## src/rtl/clock_reset_sequencer_pkg.sv

```systemverilog
// Shared types and widths for the clock/reset sequencer: FSM state encoding,
// retry/loss counter widths and the saturating loss-counter increment.
package clk_seq_pkg;

    typedef enum logic [2:0] {
        ST_RESET_PULSE = 3'd0,
        ST_WAIT_LOCK   = 3'd1,
        ST_STABLE_WAIT = 3'd2,
        ST_RUN         = 3'd3,
        ST_FAILED      = 3'd4
    } seq_state_e;

    localparam int RETRY_W = 3;
    localparam int LOSS_W  = 8;

    localparam logic [LOSS_W-1:0] LOSS_MAX = 8'hFF;

    function automatic logic [LOSS_W-1:0] sat_inc_loss(input logic [LOSS_W-1:0] value);
        logic [LOSS_W-1:0] result;
        if (value == LOSS_MAX) begin
            result = value;
        end else begin
            result = value + 8'd1;
        end
        return result;
    endfunction

endpackage

```

## src/rtl/clock_reset_sequencer_if.sv

```systemverilog
// Status/control bundle between the sequencer (master) and the clock
// controller plus downstream logic (slave).
interface clock_reset_sequencer_if;
    import clk_seq_pkg::*;

    logic                locked_in;
    logic                clk_rst;
    logic                sys_rst;
    logic                ready;
    logic                fail;
    logic [RETRY_W-1:0]  retry_count;
    logic [LOSS_W-1:0]   loss_count;

    modport master (
        input  locked_in,
        output clk_rst, sys_rst, ready, fail, retry_count, loss_count
    );

    modport slave (
        output locked_in,
        input  clk_rst, sys_rst, ready, fail, retry_count, loss_count
    );

endinterface

```

## src/rtl/clock_reset_sequencer_sync.sv

```systemverilog
// Two-flop synchronizer bringing the asynchronous lock status into clk_33.
module sync_2ff (
    input  logic clk_33,
    input  logic rst,
    input  logic d,
    output logic q
);

    logic meta_r;
    logic q_r;

    // Two-stage capture; both stages cleared by reset
    always_ff @(posedge clk_33) begin
        if (rst) begin
            meta_r <= 1'b0;
            q_r    <= 1'b0;
        end else begin
            meta_r <= d;
            q_r    <= meta_r;
        end
    end

    assign q = q_r;

endmodule

```

## src/rtl/clock_reset_sequencer.sv

```systemverilog
// Power-up sequencer: pulses the PLL/DCM reset, waits for a stable lock, then
// releases the system reset. Optional lock-loss counter: CLK_SEQ_LOSS_COUNT_EN.
module clock_reset_sequencer
    import clk_seq_pkg::*;
#(
    parameter int RST_PULSE_CYCLES    = 16,
    parameter int LOCK_TIMEOUT_CYCLES = 65536,
    parameter int LOCK_STABLE_CYCLES  = 1024,
    parameter int MAX_RETRIES         = 7
) (
    input  logic                      clk_33,
    input  logic                      rst,
    clock_reset_sequencer_if.master   seq
);

    localparam int PULSE_W = $clog2(RST_PULSE_CYCLES);
    localparam int TMO_W   = $clog2(LOCK_TIMEOUT_CYCLES);
    localparam int STAB_W  = $clog2(LOCK_STABLE_CYCLES);

    localparam logic [PULSE_W-1:0] PULSE_LAST  = PULSE_W'(RST_PULSE_CYCLES - 1);
    localparam logic [TMO_W-1:0]   TMO_LAST    = TMO_W'(LOCK_TIMEOUT_CYCLES - 1);
    localparam logic [STAB_W-1:0]  STAB_LAST   = STAB_W'(LOCK_STABLE_CYCLES - 1);
    localparam logic [RETRY_W-1:0] RETRY_LIMIT = RETRY_W'(MAX_RETRIES);

    seq_state_e          state_r;
    logic [PULSE_W-1:0]  pulse_cnt_r;
    logic [TMO_W-1:0]    tmo_cnt_r;
    logic [STAB_W-1:0]   stab_cnt_r;
    logic [RETRY_W-1:0]  retry_cnt_r;
    logic [RETRY_W-1:0]  retry_next_s;
    logic                clk_rst_r;
    logic                sys_rst_r;
    logic                ready_r;
    logic                fail_r;
    logic                locked_s;

    sync_2ff u_lock_sync (
        .clk_33 (clk_33),
        .rst    (rst),
        .d      (seq.locked_in),
        .q      (locked_s)
    );

    // Retry count after the attempt that is timing out now
    always_comb begin
        retry_next_s = retry_cnt_r + 3'd1;
    end

    // Sequencer FSM; each counter is only non-zero in its own state and is
    // cleared on exit, so every state is entered with all counters at zero
    always_ff @(posedge clk_33) begin
        if (rst) begin
            state_r     <= ST_RESET_PULSE;
            pulse_cnt_r <= PULSE_W'(1'b0);
            tmo_cnt_r   <= TMO_W'(1'b0);
            stab_cnt_r  <= STAB_W'(1'b0);
            retry_cnt_r <= 3'd0;
            clk_rst_r   <= 1'b1;
            sys_rst_r   <= 1'b1;
            ready_r     <= 1'b0;
            fail_r      <= 1'b0;
        end else begin
            case (state_r)
                ST_RESET_PULSE: begin
                    if (pulse_cnt_r == PULSE_LAST) begin
                        state_r     <= ST_WAIT_LOCK;
                        pulse_cnt_r <= PULSE_W'(1'b0);
                        clk_rst_r   <= 1'b0;
                    end else begin
                        pulse_cnt_r <= pulse_cnt_r + PULSE_W'(1'b1);
                    end
                end
                ST_WAIT_LOCK: begin
                    // A lock seen on the timeout cycle takes priority over the retry
                    if (locked_s) begin
                        state_r   <= ST_STABLE_WAIT;
                        tmo_cnt_r <= TMO_W'(1'b0);
                    end else if (tmo_cnt_r == TMO_LAST) begin
                        tmo_cnt_r   <= TMO_W'(1'b0);
                        retry_cnt_r <= retry_next_s;
                        clk_rst_r   <= 1'b1;
                        if (retry_next_s == RETRY_LIMIT) begin
                            state_r <= ST_FAILED;
                            fail_r  <= 1'b1;
                        end else begin
                            state_r <= ST_RESET_PULSE;
                        end
                    end else begin
                        tmo_cnt_r <= tmo_cnt_r + TMO_W'(1'b1);
                    end
                end
                ST_STABLE_WAIT: begin
                    if (!locked_s) begin
                        state_r    <= ST_WAIT_LOCK;
                        stab_cnt_r <= STAB_W'(1'b0);
                    end else if (stab_cnt_r == STAB_LAST) begin
                        state_r     <= ST_RUN;
                        stab_cnt_r  <= STAB_W'(1'b0);
                        retry_cnt_r <= 3'd0;
                        sys_rst_r   <= 1'b0;
                        ready_r     <= 1'b1;
                    end else begin
                        stab_cnt_r <= stab_cnt_r + STAB_W'(1'b1);
                    end
                end
                ST_RUN: begin
                    if (!locked_s) begin
                        state_r   <= ST_RESET_PULSE;
                        clk_rst_r <= 1'b1;
                        sys_rst_r <= 1'b1;
                        ready_r   <= 1'b0;
                    end else begin
                        state_r <= ST_RUN;
                    end
                end
                ST_FAILED: begin
                    state_r <= ST_FAILED;
                end
                default: begin
                    state_r     <= ST_RESET_PULSE;
                    pulse_cnt_r <= PULSE_W'(1'b0);
                    tmo_cnt_r   <= TMO_W'(1'b0);
                    stab_cnt_r  <= STAB_W'(1'b0);
                    clk_rst_r   <= 1'b1;
                    sys_rst_r   <= 1'b1;
                    ready_r     <= 1'b0;
                    fail_r      <= 1'b0;
                end
            endcase
        end
    end

`ifdef CLK_SEQ_LOSS_COUNT_EN
    logic [LOSS_W-1:0] loss_cnt_r;

    // One event per RUN -> RESET_PULSE exit, saturating; cleared only by rst
    always_ff @(posedge clk_33) begin
        if (rst) begin
            loss_cnt_r <= 8'd0;
        end else if ((state_r == ST_RUN) && !locked_s) begin
            loss_cnt_r <= sat_inc_loss(loss_cnt_r);
        end else begin
            loss_cnt_r <= loss_cnt_r;
        end
    end

    assign seq.loss_count = loss_cnt_r;
`else
    assign seq.loss_count = {LOSS_W{1'b0}};
`endif

    assign seq.clk_rst     = clk_rst_r;
    assign seq.sys_rst     = sys_rst_r;
    assign seq.ready       = ready_r;
    assign seq.fail        = fail_r;
    assign seq.retry_count = retry_cnt_r;

endmodule

```

## src/flat_wrapper.sv

```systemverilog
// flat-port wrapper written by rule: the top's interface ports become plain ports
module clock_reset_sequencer_flat import clk_seq_pkg::*;
#(
    parameter int RST_PULSE_CYCLES    = 16,
    parameter int LOCK_TIMEOUT_CYCLES = 65536,
    parameter int LOCK_STABLE_CYCLES  = 1024,
    parameter int MAX_RETRIES         = 7
)
  (clk_33, rst, seq_locked_in, seq_clk_rst, seq_sys_rst, seq_ready, seq_fail, seq_retry_count, seq_loss_count);
  clock_reset_sequencer_if seq_i ();
  input  logic clk_33;
  input  logic rst;
  input wire logic [$bits(seq_i.locked_in)-1:0] seq_locked_in;
  output wire logic [$bits(seq_i.clk_rst)-1:0] seq_clk_rst;
  output wire logic [$bits(seq_i.sys_rst)-1:0] seq_sys_rst;
  output wire logic [$bits(seq_i.ready)-1:0] seq_ready;
  output wire logic [$bits(seq_i.fail)-1:0] seq_fail;
  output wire logic [$bits(seq_i.retry_count)-1:0] seq_retry_count;
  output wire logic [$bits(seq_i.loss_count)-1:0] seq_loss_count;
  assign seq_i.locked_in = seq_locked_in;
  assign seq_clk_rst = seq_i.clk_rst;
  assign seq_sys_rst = seq_i.sys_rst;
  assign seq_ready = seq_i.ready;
  assign seq_fail = seq_i.fail;
  assign seq_retry_count = seq_i.retry_count;
  assign seq_loss_count = seq_i.loss_count;
  clock_reset_sequencer #(.RST_PULSE_CYCLES(RST_PULSE_CYCLES), .LOCK_TIMEOUT_CYCLES(LOCK_TIMEOUT_CYCLES), .LOCK_STABLE_CYCLES(LOCK_STABLE_CYCLES), .MAX_RETRIES(MAX_RETRIES)) u_core (.clk_33(clk_33), .rst(rst), .seq(seq_i));
endmodule
```

## config.mk

```make
export PLATFORM = asap7
export DESIGN_NAME = clock_reset_sequencer_flat
export DESIGN_NICKNAME = d
export VERILOG_FILES = /design/src/rtl/clock_reset_sequencer_pkg.sv /design/src/rtl/clock_reset_sequencer_if.sv /design/src/rtl/clock_reset_sequencer_sync.sv /design/src/rtl/clock_reset_sequencer.sv /design/src/flat_wrapper.sv
export SDC_FILE = /design/constraint.sdc
export NUM_CORES = 1
export LEC_CHECK = 0
export BUFFER_PORTS_ARGS = -buffer_cell BUFx2_ASAP7_75t_R
export CAP_MARGIN = 5
export CORE_MARGIN = 2
export CORE_UTILIZATION = 30
export CORNER = WC
export CTS_CLUSTER_DIAMETER = 25
export CTS_CLUSTER_SIZE = 12
export DETAILED_ROUTE_END_ITERATION = 12
export HOLD_SLACK_MARGIN = 8.0
export PLACE_DENSITY_LB_ADDON = 0.25
export SETUP_SLACK_MARGIN = 15.0
export SLEW_MARGIN = 20
export SYNTH_ARGS = -nofsm -noshare
export SYNTH_HDL_FRONTEND = slang
export SYNTH_SLANG_ARGS = --single-unit
```

## constraint.sdc

```tcl
# times in ps, capacitances in fF
create_clock -name clk_33 -period 700 [get_ports clk_33]
set_input_delay 70 -clock clk_33 [delete_from_list [all_inputs] [get_ports clk_33]]
set_output_delay 70 -clock clk_33 [all_outputs]
set_load 0.5 [all_outputs]
```

* Yosys cells after proc, flatten, opt, wreduce, memory -nomap -nowiden
Index checks and enable logic that the tools add are counted.
** Storage, ports and cells
- Flip-flop bits (word level) :: 42
- Output and inout bits :: 15
- Logic and storage cells :: 84
** Operators by class
- Add/subtract/negate cells :: 4
- Eq/ne operators :: 17
- Multiplexer cells :: 37
- Bitwise gates (word level) :: 3
- Reductions and logical operators :: 12
** Operators with widths (count)
- $mux 16 :: 2
- $pmux 16 s2 :: 1
- $mux 3 :: 10
- $mux 10 :: 2
- $pmux 10 s2 :: 1
- $add 16x1->16 const B :: 1
- $eq 16x16->1 const B :: 1
- $pmux 3 s5 :: 1
- $mux 1 :: 12
- $reduce_or 4->1 :: 3
- $add 10x1->10 const B :: 1
- $eq 10x10->1 const B :: 1
- $reduce_and 5->1 :: 2
- $ne 2x1->1 const B :: 4
- $pmux 4 s2 :: 1
- $reduce_and 4->1 :: 2
- $eq 3x2->1 const B :: 2
- $eq 3x3->1 const B :: 2
- $ne 2x2->1 const B :: 3
- $ne 3x2->1 const B :: 2
- $pmux 1 s3 :: 2
- $pmux 3 s2 :: 1
- $add 4x1->4 const B :: 1
- $eq 4x4->1 const B :: 1
- 12 further kinds :: 14

* Longest topological paths before layout
Gate-level depths: netlist of run 1.
- Word-level depth :: 6
- Depth in mapped cells :: 8
- Mapped depth without buffers :: 5

* Modules after synthesis
A second synthesis of run 1 with hierarchy kept.
** Second synthesis, totals
- Cells, all modules :: 248
- Area, all modules :: 31.493 sq um
** By module, submodules not included
- clock_reset_sequencer :: instances 1, cells each 242, area an instance 30.574 sq um
- sync_2ff :: instances 1, cells each 6, area an instance 0.919 sq um

* Worst setup path before layout of run 1
Ideal clock, no wire load.
- Path type :: flip-flop to flip-flop
- Start point :: register u_core.tmo_cnt_r[0]
- End point :: register u_core.tmo_cnt_r[8]
- Setup time :: 7.9 ps
- Data arrival time :: 421.5 ps
- Data required time :: 692.1 ps
- Setup slack :: 270.5 ps
- Cell stages (with the launch flop) :: 7
- Period minus slack after synthesis :: 429.5 ps
- Path through :: DFFHQNx1 -> OR4x2 -> OR4x1 -> OA21x2 -> OA21x2 -> OA211x2 -> BUFx6f
** Between the ends
- Longest elaborated chain between the ends :: 4
** RTL lines
- from (decl) :: RTL line clock_reset_sequencer.sv:27 : logic [TMO_W-1:0] tmo_cnt_r;
- from (signal assigned) :: RTL line clock_reset_sequencer.sv:55 : tmo_cnt_r <= TMO_W'(1'b0);
- from (signal assigned) :: RTL line clock_reset_sequencer.sv:77 : tmo_cnt_r <= TMO_W'(1'b0);
- from (signal assigned) :: RTL line clock_reset_sequencer.sv:79 : tmo_cnt_r <= TMO_W'(1'b0);
- $add 16x1->16 or $eq 16x16->1 (tied branches) :: RTL line clock_reset_sequencer.sv:89, clock_reset_sequencer.sv:78
- $mux 16 (*) :: RTL line clock_reset_sequencer.sv:78 : end else if (tmo_cnt_r == TMO_LAST) begin
- $mux 16 (*) :: RTL line clock_reset_sequencer.sv:75 : if (locked_s) begin
- $pmux 16 s2 (*) :: RTL line clock_reset_sequencer.sv:63 : case (state_r)
Mark *: on every way between the ends. The rest lies on a longest branch, timed or not.
A chain may end at the register's enable or synchronous reset.

* Worst setup path in the final report of run 1
- Start point :: register u_core.tmo_cnt_r[4]
- End point :: register u_core.tmo_cnt_r[8]
Same word-level chain as after synthesis.

==> metrics.txt, run 1 <==
# TYPE chip_impl_metric gauge
chip_impl_info{name="reg_to_reg_end",value="u_core.tmo_cnt_r[8]"} 1
chip_impl_metric{name="detail_route.wl_per_cell",unit="µm"} 1.610
chip_impl_metric{name="io_buffers",unit=""} 9
chip_impl_metric{name="antenna_violation_net_count_after_detailed_routing",unit=""} 0
chip_impl_info{name="prevailing_post_synth_register_cell",value="DFFHQNx1_ASAP7_75t_R"} 1
chip_impl_metric{name="route.detailed.drc",unit=""} 0
chip_impl_info{name="synth.cells.most_frequent",value="42 x DFFHQNx1_ASAP7_75t_R, 20 x AND3x1_ASAP7_75t_R, 20 x OR3x1_ASAP7_75t_R"} 1
chip_impl_metric{name="grt-ovfl-total",unit=""} 0
chip_impl_info{name="hold_class",value="input pin to flop"} 1
chip_impl_info{name="crit_path_top_delay_cell",value="DFFHQNx1_ASAP7_75t_R"} 1
chip_impl_metric{name="finalMaxSlewViolations",unit=""} 0
chip_impl_metric{name="worstPathArrival",unit="ps"} 539
chip_impl_metric{name="global_route.usage.total",unit=""} 0.03215
chip_impl_info{name="cp-start-kind",value="flop"} 1
chip_impl_info{name="holdPathEnd",value="u_core.u_lock_sync.meta_r"} 1
chip_impl_metric{name="post_drt_via_cell_ratio",unit=""} 6.132
chip_impl_metric{name="synth.ff_latch_count",unit=""} 42
chip_impl_metric{name="postCtsSetupBuffers",unit=""} 0
chip_impl_info{name="leading_post_synthesis_cells_by_cell_area",value="DFFHQNx1_ASAP7_75t_R 39%, AND3x1_ASAP7_75t_R 5.6%, OR3x1_ASAP7_75t_R 5.6%"} 1
chip_impl_metric{name="clock.fmax",unit="MHz"} 2175
chip_impl_metric{name="tightest_slew",unit="ps"} 178.5
chip_impl_info{name="clock_tree.root_cell",value="BUFx2_ASAP7_75t_R"} 1
chip_impl_info{name="crit_chain",value="OR4x1, OR4x1, OA21x2, OA21x2, OA211x2"} 1
chip_impl_metric{name="postLayoutCoreUtil",unit=""} 0.3273
chip_impl_metric{name="chipHeight",unit="µm"} 14.22
chip_impl_metric{name="start_util",unit=""} 0.3091
chip_impl_metric{name="tritoncts.num_buffers",unit=""} 5
chip_impl_metric{name="finish.net_count",unit=""} 247
chip_impl_metric{name="yosys.area.top_type_share",unit=""} 0.3907
chip_impl_metric{name="max_cap_violations",unit=""} 0
chip_impl_metric{name="grt_pass1_wl",unit="µm"} 843
chip_impl_metric{name="number_of_distinct_library_cells_after_synthesis",unit=""} 34
chip_impl_metric{name="pin_count_of_the_biggest_net_entering_global_routing",unit=""} 17
chip_impl_info{name="cts_tree",value="built"} 1
chip_impl_metric{name="power_density",unit="nW/µm²"} 2558
chip_impl_metric{name="power.sequential.fraction",unit=""} 0.666
chip_impl_info{name="synth_comb_area_leader",value="simple AND/OR/NAND/NOR gates"} 1
chip_impl_metric{name="final.period_utilization",unit=""} 0.6569
chip_impl_metric{name="grt_pass1_vias",unit=""} 1870
chip_impl_metric{name="synth.avg_cell_area",unit="µm²"} 0.1317
chip_impl_metric{name="regToRegSetupSlack",unit="ps"} 240
chip_impl_info{name="crit_family",value="compound AO/OA/AOI/OAI gates"} 1
chip_impl_metric{name="timing.max_slew.rel_slack",unit=""} 0.4421
chip_impl_metric{name="yosys_warnings",unit=""} 1
chip_impl_metric{name="irDropWorstVdd",unit="mV"} 0.7518
chip_impl_metric{name="async_reset_ff_frac",unit=""} 0
chip_impl_metric{name="critPathMaxStageDelay",unit="ps"} 108
chip_impl_info{name="most_frequent_cell_after_synthesis",value="DFFHQNx1_ASAP7_75t_R"} 1
chip_impl_metric{name="combPwrFrac",unit=""} 0.045
chip_impl_metric{name="fin_skew",unit="ps"} 7.369
chip_impl_metric{name="final_setup_violation_count",unit=""} 0
chip_impl_metric{name="netlist_instances",unit=""} 238
chip_impl_metric{name="path_max_fanout",unit=""} 14
chip_impl_metric{name="clkLatencyLatePin",unit="ps"} 81
chip_impl_metric{name="p_sw_frac",unit=""} 0.2271
chip_impl_metric{name="layout_min_cycle_time",unit="ps"} 459.8
chip_impl_info{name="crit_path_end_kind",value="flop"} 1
chip_impl_metric{name="cts-htree-levels",unit=""} 2
chip_impl_metric{name="die_area",unit="µm²"} 202.3
chip_impl_metric{name="ff2ff_path_depth",unit=""} 5
chip_impl_metric{name="ctsLongestPathBuffers",unit=""} 2
chip_impl_metric{name="num_io_pins",unit=""} 18
chip_impl_metric{name="power_switching",unit="mW"} 0.01929
chip_impl_metric{name="timing_hold_violations_final",unit=""} 0
chip_impl_metric{name="layout-drive-gt1-share",unit=""} 0.2623
chip_impl_metric{name="drt-pass1-iter-count",unit=""} 4
chip_impl_metric{name="power.leakage",unit="nW"} 408.4
chip_impl_metric{name="finalWeightedCongestion",unit=""} 0.5582
chip_impl_metric{name="power.internal",unit="mW"} 0.06521
chip_impl_metric{name="required_time_at_the_endpoint_of_the_critical_path",unit="ps"} 779
chip_impl_metric{name="clock_share_of_power",unit=""} 0.289
chip_impl_info{name="timing.rr.start",value="u_core.tmo_cnt_r[4]"} 1
chip_impl_metric{name="cts.reportedPaths.clkPinSlew",unit="ps"} 54
chip_impl_info{name="yosys.area.top_type",value="DFFHQNx1_ASAP7_75t_R"} 1
chip_impl_metric{name="final.fill_count",unit=""} 498
chip_impl_metric{name="synth.yosys.seq_area_share",unit=""} 0.3907
chip_impl_metric{name="synth_xor_area_frac",unit=""} 0.04605
chip_impl_metric{name="buffers_plus_inverters_on_the_worst_setup_path",unit=""} 0
chip_impl_metric{name="die_width",unit="µm"} 14.22
chip_impl_metric{name="post_cts.resized_instances",unit=""} 0
chip_impl_metric{name="routed_wirelength",unit="µm"} 512
chip_impl_metric{name="core_area",unit="µm²"} 101.4
chip_impl_info{name="run_status",value="finished, final reports clean"} 1
chip_impl_metric{name="dp_hpwl",unit="µm"} 377.2
chip_impl_info{name="worstSetupPathType",value="flop to flop"} 1
chip_impl_info{name="grt_setup_unrepaired",value="false"} 1
chip_impl_metric{name="clock_sink_count",unit=""} 42
chip_impl_info{name="holdCritStartpoint",value="seq_locked_in"} 1
chip_impl_metric{name="syn-cell-area",unit="µm²"} 31.35
chip_impl_metric{name="core.rowCount",unit=""} 37
chip_impl_metric{name="synth_compound_gate_area_share",unit=""} 0.1595
chip_impl_metric{name="fin_tns_setup",unit="ps"} 0
chip_impl_metric{name="drt_iter0_drc",unit=""} 60
chip_impl_metric{name="simple_gate_share_of_the_synthesized_area",unit=""} 0.3181
chip_impl_metric{name="area_growth_syn_to_layout",unit="%"} 5.907
chip_impl_metric{name="cts_hold_repair.buffers",unit=""} 1
chip_impl_metric{name="vias",unit=""} 1950
chip_impl_metric{name="min_path_cells",unit=""} 3
chip_impl_metric{name="antenna-diode-count",unit=""} 0
chip_impl_metric{name="post_synth_fa_ha_maj_area_fraction",unit=""} 0
chip_impl_metric{name="worstSetupPathDepth",unit=""} 5
## worst max-delay path by stage
stage / startpoint / end / slack [ps]
CTS: u_core.state_r[0] / u_core.tmo_cnt_r[0] / 241
global route: u_core.state_r[0] / u_core.tmo_cnt_r[0] / 225
global placement: u_core.tmo_cnt_r[0] / u_core.tmo_cnt_r[8] / 250
floorplan: u_core.tmo_cnt_r[0] / u_core.tmo_cnt_r[8] / 271
finish: u_core.tmo_cnt_r[4] / u_core.tmo_cnt_r[8] / 240
detailed placement: u_core.tmo_cnt_r[4] / u_core.tmo_cnt_r[8] / 250
## tightest hold or removal path: stages
cell and delay [ps]:
BUFx2_ASAP7_75t_R 23, BUFx2_ASAP7_75t_R 26, AND2x2_ASAP7_75t_R 27
## logic make-up after synthesis
group | Yosys count
compound gates | 43
xor+xnor | 9
flops | 42
buf+inv | 36
other cells | 1
simple gates | 107
## placed cells by master, fill, tap and decap left out, types with 8 or more instances in the layout
master	Yosys	final
OR4x1_ASAP7_75t_R	9	9
NAND2x1_ASAP7_75t_R	19	19
TIELOx1_ASAP7_75t_R	1	8
BUFx2_ASAP7_75t_R	10	17
AO21x1_ASAP7_75t_R	11	11
OA21x2_ASAP7_75t_R	11	11
AND3x1_ASAP7_75t_R	20	20
OR3x1_ASAP7_75t_R	20	20
DFFHQNx1_ASAP7_75t_R	42	42
INVx1_ASAP7_75t_R	18	18
AND2x2_ASAP7_75t_R	11	11
## sequential cells by signal (all words and copies together) (netlist names)
name / flops
u_core.seq.ready: 1
u_core.pulse_cnt_r: 4
u_core.seq.fail: 1
u_core.u_lock_sync.q: 1
u_core.tmo_cnt_r: 16
u_core.state_r: 3
u_core.u_lock_sync.meta_r: 1
u_core.seq.clk_rst: 1
u_core.seq.sys_rst: 1
u_core.seq.retry_count: 3
u_core.stab_cnt_r: 10
## cell type report
class	instances	area (µm²)	share of cell area
clock buffer	7	0.5103	0.01537
multi-input combinational	159	16.42	0.4945
sequential	42	12.25	0.3689
inverter	18	0.7873	0.02372
timing repair buffer	10	0.7290	0.02196
tap	74	2.158	0.06500
tie	8	0.3499	0.01054
## power groups by stage
| stage | clock network (mW) | logic [mW] | registers (mW) |
|---|---|---|---|
| after CTS | 0.0256 | 0.00384 | 0.0566 |
| after global placement | 0 | 0.00376 | 0.0590 |
| final | 0.0245 | 0.00382 | 0.0565 |
| after detailed placement | 0 | 0.00375 | 0.0590 |
| after global routing | 0.0270 | 0.00415 | 0.0566 |
| after floorplan | 0 | 0.00424 | 0.0589 |
## stage by stage
stage	instance area [µm²]	setup WS [ps]	instances	hold slack (ps)	power, mW
after floorplan	31.65	270.5	245	71.70	0.06315
after global placement	32.62	250.3	310	71.99	0.06276
after detailed placement	32.62	250.3	310	73.04	0.06275
after CTS	33.20	241.5	318	32.92	0.08602
after global routing	33.20	224.6	318	27.84	0.08781
final	33.20	240.2	318	36.56	0.08491
## metal layers
metal	up-vias	track usage	wire (µm)
M7	-	0	0
M6	0	0	0
M5	0	0.01301	13
M4	12	0.01251	36
M3	95	0.05800	230
M2	1019	0.07413	232
M1	824	-	-
Power figures use the tool's default switching activity.
==> inputs of run 2 (changes only) <==
clock period = 430 ps   (was 700 ps; I/O delays follow)
==> metrics.txt, run 2 (same netlist as run 1, synthesis figures left out) <==
# TYPE chip_impl_metric gauge
chip_impl_info{name="run_status",value="finished, final reports clean"} 1
chip_impl_metric{name="start_util",unit=""} 0.3091
chip_impl_metric{name="global_route.usage.total",unit=""} 0.03591
chip_impl_metric{name="buffers_plus_inverters_on_the_worst_setup_path",unit=""} 1
chip_impl_info{name="crit_family",value="simple AND/OR/NAND/NOR gates"} 1
chip_impl_info{name="clock_tree.root_cell",value="BUFx2_ASAP7_75t_R"} 1
chip_impl_metric{name="postLayoutCoreUtil",unit=""} 0.3647
chip_impl_metric{name="post_drt_via_cell_ratio",unit=""} 5.913
chip_impl_info{name="regs_by_ff_count",value="u_core.tmo_cnt_r: 16 flops, u_core.stab_cnt_r: 10 flops, u_core.pulse_cnt_r: 4 flops"} 1
chip_impl_info{name="top_layer",value="M5"} 1
chip_impl_info{name="top_register",value="u_core.tmo_cnt_r"} 1
chip_impl_metric{name="timing_hold_violations_final",unit=""} 0
chip_impl_metric{name="largest_reg_flops",unit=""} 16
chip_impl_info{name="timing.rr.start",value="u_core.tmo_cnt_r[2]"} 1
chip_impl_metric{name="routed_wirelength",unit="µm"} 567
chip_impl_metric{name="max_cap_violations",unit=""} 0
chip_impl_metric{name="post-place-cells",unit=""} 338
chip_impl_metric{name="wl_m2",unit="µm"} 251
chip_impl_info{name="layout_commonest_cell",value="BUFx2_ASAP7_75t_R"} 1
chip_impl_metric{name="num_io_pins",unit=""} 18
chip_impl_metric{name="p_sw_frac",unit=""} 0.2446
chip_impl_metric{name="finalMaxSlewViolations",unit=""} 0
chip_impl_info{name="worstSetupStartpoint",value="u_core.tmo_cnt_r[2]"} 1
chip_impl_metric{name="core_area",unit="µm²"} 101.4
chip_impl_metric{name="dp_hpwl",unit="µm"} 421.3
chip_impl_info{name="crit_path_end_kind",value="flop"} 1
chip_impl_metric{name="required_time_at_the_endpoint_of_the_critical_path",unit="ps"} 496
chip_impl_metric{name="power_density",unit="nW/µm²"} 3912
chip_impl_metric{name="path_max_fanout",unit=""} 7
chip_impl_metric{name="drt_iter0_drc",unit=""} 66
chip_impl_metric{name="power_switching",unit="mW"} 0.03539
chip_impl_metric{name="finalWeightedCongestion",unit=""} 0.5447
chip_impl_metric{name="fin_tns_setup",unit="ps"} 0
chip_impl_metric{name="finish.instance_area",unit="µm²"} 36.99
chip_impl_metric{name="final_cell_count_no_fill",unit=""} 366
chip_impl_info{name="critPathCapture",value="u_core.tmo_cnt_r[6]"} 1
chip_impl_metric{name="io_buffers",unit=""} 9
chip_impl_metric{name="layout_min_cycle_time",unit="ps"} 415.4
chip_impl_info{name="crit_chain",value="BUFx3, OR3x1, AO211x2, OR4x1, XOR2x2, AND2x2"} 1
chip_impl_metric{name="antenna-diode-count",unit=""} 0
chip_impl_info{name="cts_tree",value="built"} 1
chip_impl_metric{name="ctsLongestPathBuffers",unit=""} 2
chip_impl_metric{name="power.internal",unit="mW"} 0.1088
chip_impl_metric{name="clock.fmax",unit="MHz"} 2407
chip_impl_metric{name="finish.net_count",unit=""} 294
chip_impl_info{name="cp-start-kind",value="flop"} 1
chip_impl_metric{name="layout-drive-gt1-share",unit=""} 0.3836
chip_impl_metric{name="critPathMaxStageDelay",unit="ps"} 97
chip_impl_info{name="reg_to_reg_end",value="u_core.tmo_cnt_r[6]"} 1
chip_impl_metric{name="vias",unit=""} 2164
chip_impl_metric{name="cts.reportedPaths.clkPinSlew",unit="ps"} 68
chip_impl_metric{name="cts-htree-levels",unit=""} 2
chip_impl_metric{name="irDropWorstVdd",unit="mV"} 1.123
chip_impl_metric{name="core.rowCount",unit=""} 37
chip_impl_metric{name="grt_pass1_vias",unit=""} 2057
chip_impl_metric{name="ff2ff_path_depth",unit=""} 6
chip_impl_metric{name="final.period_utilization",unit=""} 0.9660
chip_impl_metric{name="fin_skew",unit="ps"} 12.73
chip_impl_metric{name="route.detailed.drc",unit=""} 0
chip_impl_metric{name="die_area",unit="µm²"} 202.3
chip_impl_info{name="worstSetupPathType",value="flop to flop"} 1
chip_impl_metric{name="placed_area",unit="µm²"} 34.69
chip_impl_info{name="commonest_cells_after_routing_fill_and_taps_aside",value="55 x BUFx2_ASAP7_75t_R, 42 x DFFHQNx1_ASAP7_75t_R, 20 x OR3x1_ASAP7_75t_R, 20 x AND3x1_ASAP7_75t_R, 19 x NAND2x1_ASAP7_75t_R"} 1
chip_impl_metric{name="clock_share_of_power",unit=""} 0.311
chip_impl_metric{name="tightest_slew",unit="ps"} 94.63
chip_impl_metric{name="worstPathArrival",unit="ps"} 481
chip_impl_metric{name="placement.setup.worst_slack",unit="ps"} 18.49
chip_impl_metric{name="worstSetupPathDepth",unit=""} 6
chip_impl_metric{name="final_setup_violation_count",unit=""} 0
chip_impl_metric{name="clock_sink_count",unit=""} 42
chip_impl_metric{name="drt-pass1-iter-count",unit=""} 3
chip_impl_info{name="grt_setup_unrepaired",value="true"} 1
chip_impl_metric{name="worst_hold_slack",unit="ps"} 20.48
chip_impl_metric{name="power",unit="mW"} 0.1447
chip_impl_metric{name="power.sequential.fraction",unit=""} 0.636
chip_impl_metric{name="pin_count_of_the_biggest_net_entering_global_routing",unit=""} 14
chip_impl_metric{name="grt-ovfl-total",unit=""} 0
chip_impl_metric{name="die_width",unit="µm"} 14.22
chip_impl_metric{name="worst_slack",unit="ps"} 14.61
chip_impl_metric{name="antenna_violation_net_count_after_detailed_routing",unit=""} 0
chip_impl_metric{name="clkLatencyLatePin",unit="ps"} 87
chip_impl_metric{name="grt_pass1_wl",unit="µm"} 931
chip_impl_info{name="hold_class",value="input pin to flop"} 1
chip_impl_metric{name="power.leakage",unit="nW"} 492.0
chip_impl_metric{name="combPwrFrac",unit=""} 0.053
chip_impl_metric{name="chipHeight",unit="µm"} 14.22
chip_impl_metric{name="timing.max_slew.rel_slack",unit=""} 0.7043
chip_impl_metric{name="m4RoutedLength",unit="µm"} 36
chip_impl_metric{name="area_growth_syn_to_layout",unit="%"} 18.00
chip_impl_metric{name="m3RoutedLength",unit="µm"} 272
chip_impl_metric{name="detail_route.wl_per_cell",unit="µm"} 1.549
chip_impl_info{name="crit_path_top_delay_cell",value="DFFHQNx1_ASAP7_75t_R"} 1
chip_impl_metric{name="tritoncts.num_buffers",unit=""} 5
chip_impl_metric{name="regToRegSetupSlack",unit="ps"} 15
## run 2: cell types whose count changed in the layout (fill, tap and decap cells not counted)
cell,before,now
INVx3_ASAP7_75t_R,0,2
BUFx3_ASAP7_75t_R,0,4
BUFx2_ASAP7_75t_R,17,55
BUFx4f_ASAP7_75t_R,0,2
BUFx6f_ASAP7_75t_R,0,2
## run 2: worst min-delay path by stage
stage                                          from                   endpoint  depth (start not counted)  slack [ps]
after global routing                            rst            u_core.seq.fail                          3          19
after detailed placement  u_core.u_lock_sync.meta_r       u_core.u_lock_sync.q                          1          72
final                                           rst            u_core.seq.fail                          3          20
after global placement    u_core.u_lock_sync.meta_r       u_core.u_lock_sync.q                          1          72
after CTS                                       rst            u_core.seq.fail                          3          23
after floorplan                       seq_locked_in  u_core.u_lock_sync.meta_r                          1          53
## run 2: what timing repair did
item / in CTS / in global routing
pin swaps: 5 / 9
endpoints found under the hold margin: 3 / 0
hold buffers: 3 / 0
resized for setup: 1 / 5
setup endpoints to repair: 9 / 21
setup buffers: 7 / 10
## run 2: routing by layer
metal	global-route usage	vias to the layer above
M1	-	919
M2	0.07977	1168
M3	0.06902	60
M4	0.01886	17
M5	0.007319	0
M6	0	0
M7	0	-
## run 2: final cells by class
type	count	area, µm²
repair buffers	57	4.403
fillers	528	64.43
tie cells	8	0.3499
clock buffers	6	0.4811
flip-flops and latches	42	12.25
well taps	74	2.158
clock inverters	2	0.1458
multi-input cells	159	16.42
inverters	18	0.7873
## run 2: tightest hold or removal path, cell delays in order
cell and delay (ps):
BUFx2_ASAP7_75t_R 19, BUFx2_ASAP7_75t_R 47, AOI221x1_ASAP7_75t_R 28
## run 2: power groups by stage
| stage | Sequential, mW | Combinational (mW) | Clock (mW) |
|---|---|---|---|
| 2_1_floorplan | 0.0958 | 0.00669 | 0 |
| 3_3_place_gp | 0.0959 | 0.00663 | 0 |
| 3_5_place_dp | 0.0959 | 0.00668 | 0 |
| 4_1_cts | 0.0920 | 0.00737 | 0.0457 |
| 5_1_grt | 0.0922 | 0.00822 | 0.0493 |
| 6_report | 0.0920 | 0.00765 | 0.0450 |
==> inputs of run 3 (changes only) <==
CORE_UTILIZATION = 50   (was 30)
==> metrics.txt, run 3 (same netlist as run 1, synthesis figures left out) <==
# TYPE chip_impl_metric gauge
chip_impl_metric{name="final_setup_violation_count",unit=""} 0
chip_impl_metric{name="dp_hpwl",unit="µm"} 382.7
chip_impl_metric{name="fin_tns_setup",unit="ps"} 0
chip_impl_metric{name="ff2ff_path_depth",unit=""} 5
chip_impl_info{name="reg_to_reg_end",value="u_core.seq.fail"} 1
chip_impl_metric{name="grt_pass1_vias",unit=""} 2034
chip_impl_metric{name="irDropWorstVdd",unit="mV"} 1.150
chip_impl_metric{name="groute.layer.m2.usage",unit=""} 0.1051
chip_impl_metric{name="final.period_utilization",unit=""} 0.9742
chip_impl_info{name="worstSetupPathType",value="flop to flop"} 1
chip_impl_metric{name="tritoncts.num_buffers",unit=""} 5
chip_impl_info{name="grt_setup_unrepaired",value="true"} 1
chip_impl_metric{name="tightest_slew",unit="ps"} 113.1
chip_impl_metric{name="power.internal",unit="mW"} 0.1164
chip_impl_metric{name="fin_skew",unit="ps"} 8.541
chip_impl_info{name="timing.rr.start",value="u_core.tmo_cnt_r[5]"} 1
chip_impl_info{name="cts_tree",value="built"} 1
chip_impl_metric{name="layout_min_cycle_time",unit="ps"} 418.9
chip_impl_metric{name="final.fill_count",unit=""} 348
chip_impl_metric{name="path_max_fanout",unit=""} 5
chip_impl_metric{name="m4RoutedLength",unit="µm"} 54
chip_impl_metric{name="grt_pass1_wl",unit="µm"} 878
chip_impl_metric{name="post_drt_via_cell_ratio",unit=""} 6.283
chip_impl_metric{name="grt_util_m3",unit=""} 0.09198
chip_impl_metric{name="routed_wirelength",unit="µm"} 542
chip_impl_metric{name="power_switching",unit="mW"} 0.03283
chip_impl_metric{name="power",unit="mW"} 0.1497
chip_impl_metric{name="worst_slack",unit="ps"} 11.08
chip_impl_metric{name="start_util",unit=""} 0.5296
chip_impl_metric{name="power.sequential.fraction",unit=""} 0.614
chip_impl_metric{name="required_time_at_the_endpoint_of_the_critical_path",unit="ps"} 487
chip_impl_info{name="run_status",value="finished, final reports clean"} 1
chip_impl_info{name="cp-start-kind",value="flop"} 1
chip_impl_metric{name="layout-drive-gt1-share",unit=""} 0.3939
chip_impl_metric{name="detail_route.wl_per_cell",unit="µm"} 1.535
chip_impl_metric{name="io_buffers",unit=""} 9
chip_impl_metric{name="timing.max_slew.rel_slack",unit=""} 0.6466
chip_impl_metric{name="grt-ovfl-total",unit=""} 0
chip_impl_metric{name="cts-htree-levels",unit=""} 2
chip_impl_metric{name="min_path_cells",unit=""} 3
chip_impl_info{name="crit_path_end_kind",value="flop"} 1
chip_impl_metric{name="die_width",unit="µm"} 11.92
chip_impl_metric{name="drt-pass1-iter-count",unit=""} 4
chip_impl_info{name="regs_by_ff_count",value="u_core.tmo_cnt_r: 16 flops, u_core.stab_cnt_r: 10 flops, u_core.pulse_cnt_r: 4 flops"} 1
chip_impl_metric{name="num_io_pins",unit=""} 18
chip_impl_metric{name="route.detailed.drc",unit=""} 0
chip_impl_metric{name="p_sw_frac",unit=""} 0.2193
chip_impl_metric{name="clock_share_of_power",unit=""} 0.335
chip_impl_metric{name="wl_m2",unit="µm"} 222
chip_impl_metric{name="chipHeight",unit="µm"} 11.92
chip_impl_metric{name="pin_count_of_the_biggest_net_entering_global_routing",unit=""} 14
chip_impl_metric{name="cts.reportedPaths.clkPinSlew",unit="ps"} 59
chip_impl_info{name="holdPathEnd",value="u_core.pulse_cnt_r[1]"} 1
chip_impl_metric{name="finish.net_count",unit=""} 299
chip_impl_metric{name="clock_sink_count",unit=""} 42
chip_impl_metric{name="antenna_violation_net_count_after_detailed_routing",unit=""} 0
chip_impl_metric{name="clock.fmax",unit="MHz"} 2387
chip_impl_metric{name="area_growth_syn_to_layout",unit="%"} 17.49
chip_impl_metric{name="max_cap_violations",unit=""} 0
chip_impl_metric{name="drt_iter0_drc",unit=""} 39
chip_impl_metric{name="timing_hold_violations_final",unit=""} 0
chip_impl_metric{name="worstPathArrival",unit="ps"} 476
chip_impl_metric{name="m3RoutedLength",unit="µm"} 258
chip_impl_metric{name="largest_reg_flops",unit=""} 16
chip_impl_metric{name="groute.layer.m4.usage",unit=""} 0.02183
chip_impl_metric{name="antenna-diode-count",unit=""} 0
chip_impl_info{name="holdCritStartpoint",value="rst"} 1
chip_impl_metric{name="die_area",unit="µm²"} 142.0
chip_impl_metric{name="power.leakage",unit="nW"} 497.1
chip_impl_metric{name="postLayoutCoreUtil",unit=""} 0.6222
chip_impl_metric{name="combPwrFrac",unit=""} 0.051
chip_impl_info{name="top_register",value="u_core.tmo_cnt_r"} 1
chip_impl_info{name="clock_tree.root_cell",value="BUFx2_ASAP7_75t_R"} 1
chip_impl_info{name="layout_commonest_cell",value="BUFx2_ASAP7_75t_R"} 1
chip_impl_metric{name="regToRegSetupSlack",unit="ps"} 11
chip_impl_metric{name="vias",unit=""} 2218
chip_impl_metric{name="global_route.usage.total",unit=""} 0.04728
chip_impl_metric{name="core_area",unit="µm²"} 59.19
chip_impl_metric{name="finalMaxSlewViolations",unit=""} 0
chip_impl_metric{name="placement.setup.worst_slack",unit="ps"} 11.08
chip_impl_metric{name="clkLatencyLatePin",unit="ps"} 82
chip_impl_info{name="hold_class",value="input pin to flop"} 1
chip_impl_metric{name="power_density",unit="nW/µm²"} 4064
chip_impl_info{name="commonest_cells_after_routing_fill_and_taps_aside",value="61 x BUFx2_ASAP7_75t_R, 42 x DFFHQNx1_ASAP7_75t_R, 20 x OR3x1_ASAP7_75t_R, 20 x AND3x1_ASAP7_75t_R, 19 x NAND2x1_ASAP7_75t_R"} 1
chip_impl_metric{name="ctsLongestPathBuffers",unit=""} 2
chip_impl_metric{name="core.rowCount",unit=""} 28
chip_impl_info{name="grt_most_used_layer",value="M2"} 1
chip_impl_metric{name="finalWeightedCongestion",unit=""} 0.5514
run 3: how the worst max path moves through the flow:
stage,start,end,slack (ps),cells after the start
after global placement,u_core.tmo_cnt_r[0],u_core.tmo_cnt_r[1],12,6
final,u_core.tmo_cnt_r[5],u_core.seq.fail,11,5
after CTS,u_core.tmo_cnt_r[2],u_core.seq.fail,9,5
after global routing,u_core.tmo_cnt_r[7],u_core.seq.fail,3,5
after detailed placement,u_core.tmo_cnt_r[4],u_core.tmo_cnt_r[1],11,6
after floorplan,u_core.tmo_cnt_r[4],u_core.tmo_cnt_r[8],9,6
run 3: final cells by class:
type / instances / area [µm²] / share of cell area
Tap cell: 56 / 1.633 / 0.04434
Inverter: 18 / 0.7873 / 0.02138
Clock buffer: 8 / 0.7582 / 0.02059
Sequential cell: 42 / 12.25 / 0.3325
Timing Repair Buffer: 61 / 4.534 / 0.1231
Tie cell: 8 / 0.3499 / 0.009501
Multi-Input combinational cell: 160 / 16.52 / 0.4485
run 3: per-layer routing:
layer  up-vias  part of all wire
M7           -                 0
M6           0                 0
M5           0             0.013
M4          14              0.10
M3         105              0.48
M2        1168              0.41
M1         931                 -
run 3: worst max-delay path: stages, from the launching register on:
cell	delay, ps
DFFHQNx1_ASAP7_75t_R	93
OR4x1_ASAP7_75t_R	73
OR4x1_ASAP7_75t_R	81
OA21x2_ASAP7_75t_R	48
OR5x1_ASAP7_75t_R	74
AOI221x1_ASAP7_75t_R	23
run 3: through the flow:
| stage | hold slack [ps] | instances | cell area [µm²] |
|---|---|---|---|
| 6_report | 32.68 | 353 | 36.83 |
| 5_1_grt | 27.88 | 353 | 36.83 |
| 4_1_cts | 8.442 | 341 | 35.91 |
| 3_5_place_dp | 73.72 | 322 | 34.31 |
| 3_3_place_gp | 71.49 | 322 | 34.31 |
| 2_1_floorplan | 52.63 | 245 | 31.65 |
run 3: what timing repair did:
item	4_1_cts	5_1_grt
pin swaps	5	7
setup buffers	8	11
resized for setup	0	3
setup endpoints to repair	11	15
gates cloned	1	0
hold endpoints to repair	1	2
hold buffers	2	1
run 3: power groups by stage:
| stage | logic (mW) | clock network (mW) | registers [mW] |
|---|---|---|---|
| 2_1_floorplan | 0.00669 | 0 | 0.0958 |
| 3_3_place_gp | 0.00656 | 0 | 0.0959 |
| 3_5_place_dp | 0.00656 | 0 | 0.0959 |
| 4_1_cts | 0.00737 | 0.0510 | 0.0920 |
| 5_1_grt | 0.00807 | 0.0533 | 0.0921 |
| 6_report | 0.00758 | 0.0501 | 0.0920 |
